<file path="src/rtl/multi_clock_divider.sv">
// rtl/multi_clock_divider.sv - NCH-channel programmable clock divider with glitch-free shadowed reload
// Optional feature: define CLKDIV_SYNC_EN to add the 'sync' phase-alignment input.
module multi_clock_divider #(
    parameter int          NCH         = 2,
    parameter int          W           = 28,
    parameter int          CHW         = 1,
    parameter int unsigned DEFAULT_DIV = 24999999
) (
    input  logic             clk_50MHz,
    input  logic             set_n,
    input  logic             en,
    input  logic             wr_en,
    input  logic [CHW-1:0]   wr_ch,
    input  logic [W-1:0]     wr_div,
    input  logic             wr_mode,
`ifdef CLKDIV_SYNC_EN
    input  logic             sync,
`endif
    output logic [NCH-1:0]   clk_out,
    output logic [NCH-1:0]   tick,
    output logic [NCH-1:0]   load_pend,
    output logic             wr_err
);

    localparam logic [W-1:0] DEF_DIV = W'(DEFAULT_DIV);
    localparam logic [CHW:0] NCH_L   = (CHW+1)'(NCH);

    // Per-channel counting state and shadow (pending) settings
    logic [W-1:0]   cnt    [NCH];
    logic [W-1:0]   div    [NCH];
    logic [W-1:0]   sh_div [NCH];
    logic [NCH-1:0] mode;
    logic [NCH-1:0] sh_mode;
    logic [NCH-1:0] pend;
    logic [NCH-1:0] clk_r;
    logic [NCH-1:0] tick_r;
    logic           wr_err_r;

    logic           wr_hit;
    logic [NCH-1:0] sel;
    logic [W-1:0]   new_div  [NCH];
    logic [NCH-1:0] new_mode;

    // Decode the write target; a same-cycle write takes precedence over the shadow on apply
    always_comb begin
        wr_hit   = wr_en && ({1'b0, wr_ch} < NCH_L);
        sel      = '0;
        new_mode = '0;
        for (int i = 0; i < NCH; i++) begin
            sel[i]      = wr_hit && (wr_ch == CHW'(i));
            new_div[i]  = sel[i] ? wr_div : sh_div[i];
            new_mode[i] = sel[i] ? wr_mode : sh_mode[i];
        end
    end

    // Channel counters, reload at terminal count, and write-error pulse
    always_ff @(posedge clk_50MHz) begin
        if (set_n) begin
            for (int i = 0; i < NCH; i++) begin
                cnt[i]    <= '0;
                div[i]    <= DEF_DIV;
                sh_div[i] <= '0;
            end
            mode     <= '0;
            sh_mode  <= '0;
            pend     <= '0;
            clk_r    <= '0;
            tick_r   <= '0;
            wr_err_r <= 1'b0;
        end else begin
            wr_err_r <= wr_en && !wr_hit;
            for (int i = 0; i < NCH; i++) begin
`ifdef CLKDIV_SYNC_EN
                if (sync) begin
                    cnt[i]    <= '0;
                    clk_r[i]  <= 1'b0;
                    tick_r[i] <= 1'b0;
                    if (pend[i]) begin
                        div[i]  <= sh_div[i];
                        mode[i] <= sh_mode[i];
                        pend[i] <= 1'b0;
                    end
                end else
`endif
                if (en && (cnt[i] == div[i])) begin
                    cnt[i]    <= '0;
                    tick_r[i] <= 1'b1;
                    if (pend[i] || sel[i]) begin
                        div[i]   <= new_div[i];
                        mode[i]  <= new_mode[i];
                        pend[i]  <= 1'b0;
                        clk_r[i] <= new_mode[i];
                    end else begin
                        clk_r[i] <= mode[i] ? 1'b1 : ~clk_r[i];
                    end
                end else begin
                    if (en) begin
                        cnt[i] <= cnt[i] + W'(1);
                        if (mode[i]) clk_r[i] <= 1'b0;
                    end
                    tick_r[i] <= 1'b0;
                    if (sel[i]) begin
                        sh_div[i]  <= wr_div;
                        sh_mode[i] <= wr_mode;
                        pend[i]    <= 1'b1;
                    end
                end
            end
        end
    end

    assign clk_out   = clk_r;
    assign tick      = tick_r;
    assign load_pend = pend;
    assign wr_err    = wr_err_r;

endmodule

</file>
<file path="config.mk">
export PLATFORM = asap7
export DESIGN_NAME = multi_clock_divider
export DESIGN_NICKNAME = d
export VERILOG_FILES = /design/src/rtl/multi_clock_divider.sv
export SDC_FILE = /design/constraint.sdc
export NUM_CORES = 1
export LEC_CHECK = 0
export BUFFER_PORTS_ARGS = -buffer_cell BUFx4_ASAP7_75t_R
export CORE_UTILIZATION = 45
export CORNER = BC
export CTS_BUF_LIST = BUFx4_ASAP7_75t_R BUFx8_ASAP7_75t_R BUFx16f_ASAP7_75t_R
export DETAILED_ROUTE_END_ITERATION = 12
export GPL_TIMING_DRIVEN = 0
export RECOVER_POWER = 25
export SLEW_MARGIN = 20
export SYNTH_ARGS = -nofsm -noshare
export SYNTH_HDL_FRONTEND = slang
export SYNTH_SLANG_ARGS = --single-unit
</file>
<file path="constraint.sdc">
# times in ps, capacitances in fF
create_clock -name clk_50MHz -period 390 [get_ports clk_50MHz]
set_clock_uncertainty 15 [all_clocks]
set_input_delay 0 -clock clk_50MHz [delete_from_list [all_inputs] [get_ports clk_50MHz]]
set_output_delay 0 -clock clk_50MHz [all_outputs]
set_load 2 [all_outputs]
</file>
==> results.yml, run 1 <==
status:
  status: "completed"
final_layout:
  num-fill-cells: 1546
  nets: 1436
  n_antenna_cell: 0
  design_area_um2: 172
  syn_to_final_growth_pct: 26.2
  instances_no_fill: 1542
  drive_gt1_share_pct: 43.5
grt:
  use_m4_pct: 2.37
  grt_use_total_pct: 11.3
  grt_pass1_vias: 9654
  globalRouteOverflowTotal: 0
  top_usage_layer: "M2"
  m3_usage_pct: 22.4
  m2_usage_pct: 27.5
  grt_max_degree: 17
  grt_pass1_wl_um: 5320
flow_run:
  drv_cap: 0
sta:
  setup_ws_ps: 49.0
  fin_crit_sh_pct: 87.4
  tightest_slew_ps: 84.8
  slew_headroom_pct: 73.5
  setup_viol: 0
  drv_slew: 0
  fmax_mhz: 2930
  hold_violations: 0
  setup_tns_ps: 0
  timing.hold.ws_ps: 3.08
  rsz0062_at_grt: "false"
  post-route-min-period_ps: 341
yosys:
  async_flop_share_pct: 0
  synth_seq_cells: 178
  yosysUniqueCellTypes: 40
  netlist_area_um2: 137
  syn_nets: 1099
  seq_area_frac_synth_pct: 38.0
  ys.flop_type: "DFFHQNx1"
  syn_avg_cell_area_um2: 0.128
  synthCells: 1065
  yosysWarningCount: 1
critical_path:
  rr_worst_depth: 11
  cp_data_arrival_time_ps: 399
  r2r_slack_ps: 49
  end_kind: "flop"
  r2r-start: "cnt[0][9]"
  timing.rr.end: "sh_div[0][2]"
  start_kind: "flop"
  crit_type: "flop to flop"
  cp_max_fo: 10
  critPathLaunch: "cnt[0][9]"
  critPathRequiredTime_ps: 448
detailed_routing:
  wl_um: 3530
  drt-pass1-iter-count: 4
  wl_per_cell_um: 2.29
  wl_m2_um: 1500
  via_per_inst: 7.14
  dr.first_iter.drc_count: 152
  drc_errors: 0
  postRouteAntennaNets: 0
  wl_m4_um: 247
  route.m3.wl_um: 1710
  dr_total_vias: 11000
floorplanning:
  die-area_um2: 377
  die_h_um: 19.4
  fp.coreArea_um2: 300
  rows: 64
  fp.dieW_um: 19.4
  initial_core_util_pct: 45.4
  pin_count: 41
placed_design:
  portBuffers: 36
  gp_congestion: 0.572
  dp.cells: 1229
  dp_hpwl_um: 2430
  placedInstanceArea_um2: 144
  dp_slack_ps: 73.3
clocking:
  clkSinkCount: 178
  cts-htree-levels: 4
  insertion_delay_ps: 83
  clk_pin_slew_ps: 14
  tritoncts: "done"
  cts_buffers: 17
  clk_path_buf_depth: 2
  ctsResizeCount: 0
  cts_setup_buffers: 0
  cts-root-buf: "BUFx4"
  cts_hold_buf: 253
hold_path:
  min_delay_path_depth: 8
  whs_endpoint: "sh_div[0][7]"
  min_path_type: "input port to flop"
  min_from: "wr_div[7]"
power_and_ir_drop:
  power_density_mw_per_mm2: 10500
  leakagePower_nw: 115
  worst_ir_drop_vdd_v: 0.00508
## cell usage after synthesis, types with 4 or more instances
cell,n,area [um2]
AO32x1,8,0.933
BUFx4f,4,0.467
AOI21x1,33,3.85
AO22x1,8,1.05
XNOR2x2,7,1.12
OR5x1,5,0.583
XOR2x2,38,6.09
AND5x1,5,0.583
OR3x1,78,6.82
OA211x2,34,3.97
DFFHQNx1,178,51.9
AND4x1,11,1.12
NOR2x1,59,5.16
AO221x1,7,1.02
OAI21x1,43,5.02
AOI22x1,16,2.33
AND2x2,22,1.92
OAI22x1,5,0.729
BUFx2,65,4.74
OR3x4,6,0.787
OR2x2,29,2.54
OR4x1,28,2.86
NAND2x1,96,8.40
OA21x2,48,4.90
INVx1,92,4.02
AO21x1,104,9.10
AND3x1,12,1.05
AOI211x1,7,1.22
## sequential cells by signal, indices dropped and copies added, names as in the netlist
register,flops
cnt,56
clk_out,2
tick,2
sh_mode,2
mode,2
load_pend,2
sh_div,56
div,56
## worst max-delay path by stage
stage | slack (ps) | endpoint | depth (start not counted)
2_1_floorplan | 98 | cnt[1][18] | 8
6_report | 49 | sh_div[0][2] | 11
4_1_cts | 58 | sh_div[0][2] | 11
5_1_grt | 44 | sh_div[0][2] | 11
3_5_place_dp | 73 | div[0][12] | 8
3_3_place_gp | 73 | div[0][12] | 8
## area by class of cell
| cell class | count | area (um2) | area share [%] |
|---|---|---|---|
| sequential | 178 | 51.9 | 30.1 |
| timing repair buffer | 318 | 24.2 | 14.1 |
| clock inverter | 6 | 0.539 | 0.313 |
| tie | 1 | 0.0437 | 0.0254 |
| inverter | 92 | 4.02 | 2.34 |
| multi-input combinational | 720 | 74.8 | 43.4 |
| clock buffer | 25 | 7.36 | 4.27 |
| tap | 128 | 3.73 | 2.17 |
| buffer | 74 | 5.72 | 3.32 |
## report_power, final
part | total (mW) | switching (mW) | internal, mW
logic | 0.221 | 0.110 | 0.111
registers | 0.720 | 0.0122 | 0.708
clock network | 0.873 | 0.312 | 0.561
## worst max-delay path, stage by stage (launching register included)
cell      delay (ps)
DFFHQNx1          54
XOR2x2            29
OR4x1             27
OR3x1             23
OR5x1             39
OA21x2            25
BUFx2             22
BUFx2             30
AND2x2            20
BUFx2             13
OA21x2            16
BUFx2             13
## per-stage QoR
stage               util (%)  power, mW
CTS                     56.7       1.81
floorplan                  -      0.861
global placement        47.9      0.902
finish                  57.4       1.81
detailed placement      47.9      0.902
global route            57.4       1.85
## cells by family after synthesis
group / share of synthesized area [%]
AND/OR/NAND/NOR: 23.8
AO/OA/AOI/OAI: 25.7
XOR/XNOR: 5.29
other: 0.0320
flip-flops: 38.0
buffers and inverters: 7.18
## routing by layer
metal,vias up,share of wire [%]
M7,-,0
M6,0,0
M5,0,2.2
M4,51,7.0
M3,550,48
M2,6051,42
M1,4352,-
## cells in the final DEF (no fill, tap or decap), types with 2 or more instances in the layout
| cell | count |
|---|---|
| AOI22x1 | 16 |
| OAI22x1 | 5 |
| NOR3x1 | 2 |
| XOR2x2 | 38 |
| NAND2x1 | 96 |
| BUFx4 | 38 |
| BUFx2 | 349 |
| AO221x1 | 7 |
| OR3x2 | 2 |
| AND3x1 | 12 |
| AO22x1 | 8 |
| INVx5 | 2 |
| BUFx8 | 3 |
| AO21x1 | 104 |
| OR5x1 | 5 |
| AO32x1 | 8 |
| XNOR2x2 | 7 |
| AO222x2 | 2 |
| OR4x1 | 28 |
| AOI21x1 | 33 |
| DFFHQNx1 | 178 |
| OAI21x1 | 43 |
| OR3x4 | 6 |
| AND4x1 | 11 |
| AND2x2 | 22 |
| BUFx4f | 3 |
| BUFx16f | 21 |
| AOI211x1 | 7 |
| OR3x1 | 78 |
| INVx3 | 3 |
| OA21x2 | 48 |
| NOR2x1 | 59 |
| BUFx6f | 2 |
| OR2x2 | 29 |
| OA211x2 | 34 |
| AND5x1 | 5 |
| INVx1 | 92 |
No activity file was read; power rests on OpenSTA's default activity.
==> inputs of run 2 (changes only) <==
Settings changed: GPL_TIMING_DRIVEN 0 to unset.
==> run 2 against run 1 <==
Against the previous run:
- utilization fell by 1.5 points
- count of clock-buffer cells in the layout fell by 5
- via count down 2.8%
- routed wire length shrank 7.1%
- register-to-register slack better by 8 ps
- non-clock buffer count down 46
- critical endpoint is now sh_div[0][11]
- largest cell class unchanged
==> results.yml, run 2 (synthesis gave the netlist of run 1 again) <==
final_layout:
  nets: 1390
  syn_to_final_growth_pct: 23.0
  final_common_cell: "BUFx2"
  num-fill-cells: 1550
  instances_no_fill: 1496
  drive_gt1_share_pct: 41.6
  n_antenna_cell: 0
  final_cell_mix: "BUFx2, DFFHQNx1, AO21x1, NAND2x1, INVx1"
  top_regs: "cnt: 56 flops, div: 56 flops, sh_div: 56 flops"
critical_path:
  cp_data_arrival_time_ps: 387
  cp_max_fo: 19
  start_kind: "flop"
  crit_type: "flop to flop"
  critPathRequiredTime_ps: 444
  end_kind: "flop"
sta:
  fmax_mhz: 3000
  setup_viol: 0
  setup_tns_ps: 0
  post-route-min-period_ps: 333
  fin_crit_sh_pct: 85.4
  rsz0062_at_grt: "false"
  slew_headroom_pct: 33.1
  drv_slew: 0
  tightest_slew_ps: 214
  hold_violations: 0
power_and_ir_drop:
  worst_ir_drop_vdd_v: 0.00459
  p_int_mw: 1.28
  seqPwrFrac_pct: 42.4
  pwr-share-clk_pct: 45.4
  leakagePower_nw: 111
  switching_share_pct: 25.1
  power_density_mw_per_mm2: 10200
  p_comb_share_pct: 12.3
  power_switching_mw: 0.429
clocking:
  cts_hold_buf: 241
  tritoncts: "done"
  clkSinkCount: 178
  cts_setup_buffers: 0
  cts-htree-levels: 4
  clk_pin_slew_ps: 12
  insertion_delay_ps: 82
  cts_buffers: 17
  cts-root-buf: "BUFx4"
  ctsResizeCount: 0
  clk_path_buf_depth: 2
floorplanning:
  fp.coreArea_um2: 300
  fp.dieW_um: 19.4
  die_h_um: 19.4
  initial_core_util_pct: 45.4
  pin_count: 41
  rows: 64
  die-area_um2: 377
detailed_routing:
  drc_errors: 0
  postRouteAntennaNets: 0
  wl_m2_um: 1370
  via_per_inst: 7.15
  drt-pass1-iter-count: 4
  wl_per_cell_um: 2.20
  wl_m4_um: 213
  wl_um: 3280
  route.m3.wl_um: 1650
  dr_total_vias: 10700
  dr.first_iter.drc_count: 226
grt:
  grt_pass1_wl_um: 4880
  grt_max_degree: 78
  globalRouteOverflowTotal: 0
  grt_use_total_pct: 10.2
  grt_pass1_vias: 9366
placed_design:
  portBuffers: 39
  dp_hpwl_um: 2060
  dp.cells: 1171
  gp_congestion: 0.548
hold_path:
  min_path_type: "input port to flop"
flow_run:
  drv_cap: 0
status:
  status: "completed"
## run 2: cell types whose count changed in the layout (fill, tap and decap cells not counted), moves of 2 or more
cell / before / now
BUFx16f: 21 / 17
BUFx2: 349 / 297
BUFx3: 1 / 9
BUFx4: 38 / 40
BUFx4f: 3 / 0
INVx2: 0 / 2
INVx5: 2 / 4
## run 2: worst paths after layout
check	start	endpoint	slack [ps]	cells after the start
worst min register to register	div[0][47]	div[0][47]	23	1
worst max-delay path	cnt[0][9]	sh_div[0][11]	57	9
worst max register to register	cnt[0][9]	sh_div[0][11]	57	9
worst min-delay path	wr_div[3]	sh_div[0][3]	4	8
## run 2: per-layer routing
metal  vias up  track usage [%]  share of wire [%]
M1        4260                -                  -
M7           -                0                  0
M2        5923             24.7                 42
M4          44             2.26                6.5
M5           0             1.74                1.4
M3         471             20.5                 50
M6           0                0                  0
## run 2: cell type report
type / count / area [um2] / area share [%]
clock buffer: 20 / 5.90 / 3.52
clock inverter: 11 / 0.933 / 0.556
inverter: 92 / 4.02 / 2.40
multi-input combinational: 720 / 74.8 / 44.5
sequential: 178 / 51.9 / 30.9
tap: 128 / 3.73 / 2.22
tie: 1 / 0.0437 / 0.0261
timing repair buffer: 346 / 26.6 / 15.8
## run 2: per-stage QoR
step	hold slack [ps]	cell area, um2	setup slack (ps)	util [%]	total power, mW
floorplan	-10.3	137	97.9	-	0.861
global placement	11.9	140	72.1	46.5	0.890
detailed placement	12.3	140	70.7	46.5	0.890
CTS	-52.5	164	65.5	54.6	1.70
global route	0.762	168	48.5	55.9	1.74
finish	3.58	168	57.0	55.9	1.71
## run 2: worst max-delay path, cell delays in order, from the launching register on
cell and delay [ps]:
DFFHQNx1 51, XOR2x2 28, OR4x1 26, OR3x1 23
OR5x1 39, OA21x2 45, BUFx3 37, OR3x1 27
OAI21x1 7, BUFx2 17
## run 2: power by group through the flow
stage          logic [mW]  clock network [mW]  registers (mW)
4_1_cts             0.195               0.780           0.724
2_1_floorplan       0.121                   0           0.740
3_3_place_gp        0.145                   0           0.745
6_report            0.210               0.775           0.723
3_5_place_dp        0.145                   0           0.745
5_1_grt             0.217               0.800           0.724
==> inputs of run 3 (changes only) <==
Settings changed: CORE_UTILIZATION 45 to 62, PLACE_DENSITY set to 0.82.
==> run 3 against run 2 <==
Against the previous run:
- power is 0.86% higher
- global-route usage is 4.7 points higher
- first-iteration DRC count is 57% higher
- setup slack worse by 0.72 ps
- non-clock buffer count is 30 lower
- utilization is 21 points higher
- flip-flop and latch count stayed put
- cell count is 3.3% lower
- via count is 6.4% higher
- sequential share of layout area is 0.31 points higher
- critical path depth stayed put
==> results.yml, run 3 (synthesis gave the netlist of run 1 again) <==
status:
  status: "completed"
floorplanning:
  fp.dieW_um: 16.8
  pin_count: 41
  fp.coreArea_um2: 216
  die-area_um2: 284
  rows: 54
  die_h_um: 16.8
  initial_core_util_pct: 63.3
critical_path:
  end_kind: "flop"
  critPathRequiredTime_ps: 445
  cp_max_fo: 27
  start_kind: "flop"
  crit_type: "flop to flop"
  r2r_slack_ps: 56
  cp_data_arrival_time_ps: 388
sta:
  rsz0062_at_grt: "false"
  fmax_mhz: 3000
  fin_crit_sh_pct: 85.6
  drv_slew: 0
  hold_violations: 0
  setup_viol: 0
  post-route-min-period_ps: 334
  slew_headroom_pct: 28.8
  tightest_slew_ps: 228
  timing.hold.ws_ps: 3.77
  setup_tns_ps: 0
final_layout:
  multiInputGateArea_um2: 74.8
  regArea_um2: 51.9
  design_area_um2: 166
  final_common_cell: "BUFx2"
  num-fill-cells: 809
  syn_to_final_growth_pct: 21.7
  final_cell_mix: "BUFx2, DFFHQNx1, AO21x1, NAND2x1, INVx1"
  top_regs: "cnt: 56 flops, div: 56 flops, sh_div: 56 flops"
  drive_gt1_share_pct: 40.2
  n_antenna_cell: 0
  nets: 1360
clocking:
  cts-htree-levels: 4
  clk_pin_slew_ps: 14
  cts_setup_buffers: 0
  clk_path_buf_depth: 2
  insertion_delay_ps: 83
  clkSinkCount: 178
  tritoncts: "done"
  cts_buffers: 17
  cts_hold_buf: 239
  cts-root-buf: "BUFx4"
  ctsResizeCount: 0
detailed_routing:
  wl_m4_um: 467
  wl_per_cell_um: 2.51
  dr_total_vias: 11400
  route.m3.wl_um: 1850
  postRouteAntennaNets: 0
  via_per_inst: 7.86
  drc_errors: 0
  wl_um: 3630
  top_layer_used: "M5"
  drt-pass1-iter-count: 4
  wl_m2_um: 1170
  dr.first_iter.drc_count: 355
placed_design:
  gp_congestion: 0.589
  portBuffers: 39
  dp_hpwl_um: 1910
  placedInstanceArea_um2: 139
flow_run:
  drv_cap: 0
grt:
  grt_pass1_wl_um: 5350
  grt_use_total_pct: 14.8
  grt_max_degree: 77
  globalRouteOverflowTotal: 0
  grt_pass1_vias: 9994
power_and_ir_drop:
  worst_ir_drop_vdd_v: 0.00656
  leakagePower_nw: 109
  power_mw: 1.72
  power_density_mw_per_mm2: 10400
hold_path:
  min_path_type: "input port to flop"
==> run 3: changes by cell type in the layout (fill, tap and decap cells not counted), sizes merged <==
cell,change
BUF,-33
INV,-1
CKINVDC,+5
==> run 3: through the flow <==
stage / setup WS (ps) / util, % / instances
2_1_floorplan: 97.9 / - / 1065
5_1_grt: 49.8 / 77.0 / 1447
6_report: 56.3 / 77.0 / 1447
4_1_cts: 72.5 / 76.2 / 1420
3_5_place_dp: 74.3 / 64.4 / 1149
3_3_place_gp: 76.2 / 64.4 / 1149
==> run 3: worst paths after layout <==
kind              startpoint  cells after the start       endpoint
hold / removal    wr_div[16]                      9     div[0][44]
setup / recovery  cnt[1][16]                      9  sh_div[0][40]
hold reg to reg   div[0][47]                      1     div[0][47]
setup reg to reg  cnt[1][16]                      9  sh_div[0][40]
==> run 3: where the power goes <==
group | internal [mW] | switching (mW) | total, mW
sequential | 0.707 | 0.0165 | 0.723
combinational | 0.103 | 0.105 | 0.208
clock | 0.435 | 0.356 | 0.791
total | 1.25 | 0.477 | 1.72
==> run 3: worst max-delay path, stage by stage, from the launching register on <==
cell,delay [ps]
DFFHQNx1,57
XNOR2x2,27
AND4x1,23
AND4x1,26
AND4x1,45
NOR2x1,23
BUFx3,42
OR3x1,31
OAI21x1,8
BUFx2,17
==> run 3: cell type report <==
class	count	area share, %
timing repair buffer	316	14.7
multi-input combinational	720	45.0
tie	1	0.0263
inverter	92	2.42
tap	108	1.89
clock buffer	17	3.15
clock inverter	15	1.64
sequential	178	31.2
==> run 3: per-layer routing <==
metal	global-route usage, %	vias up
M3	30.9	998
M5	3.57	0
M7	0	-
M4	2.87	116
M1	-	4201
M2	34.5	6064
M6	0	0
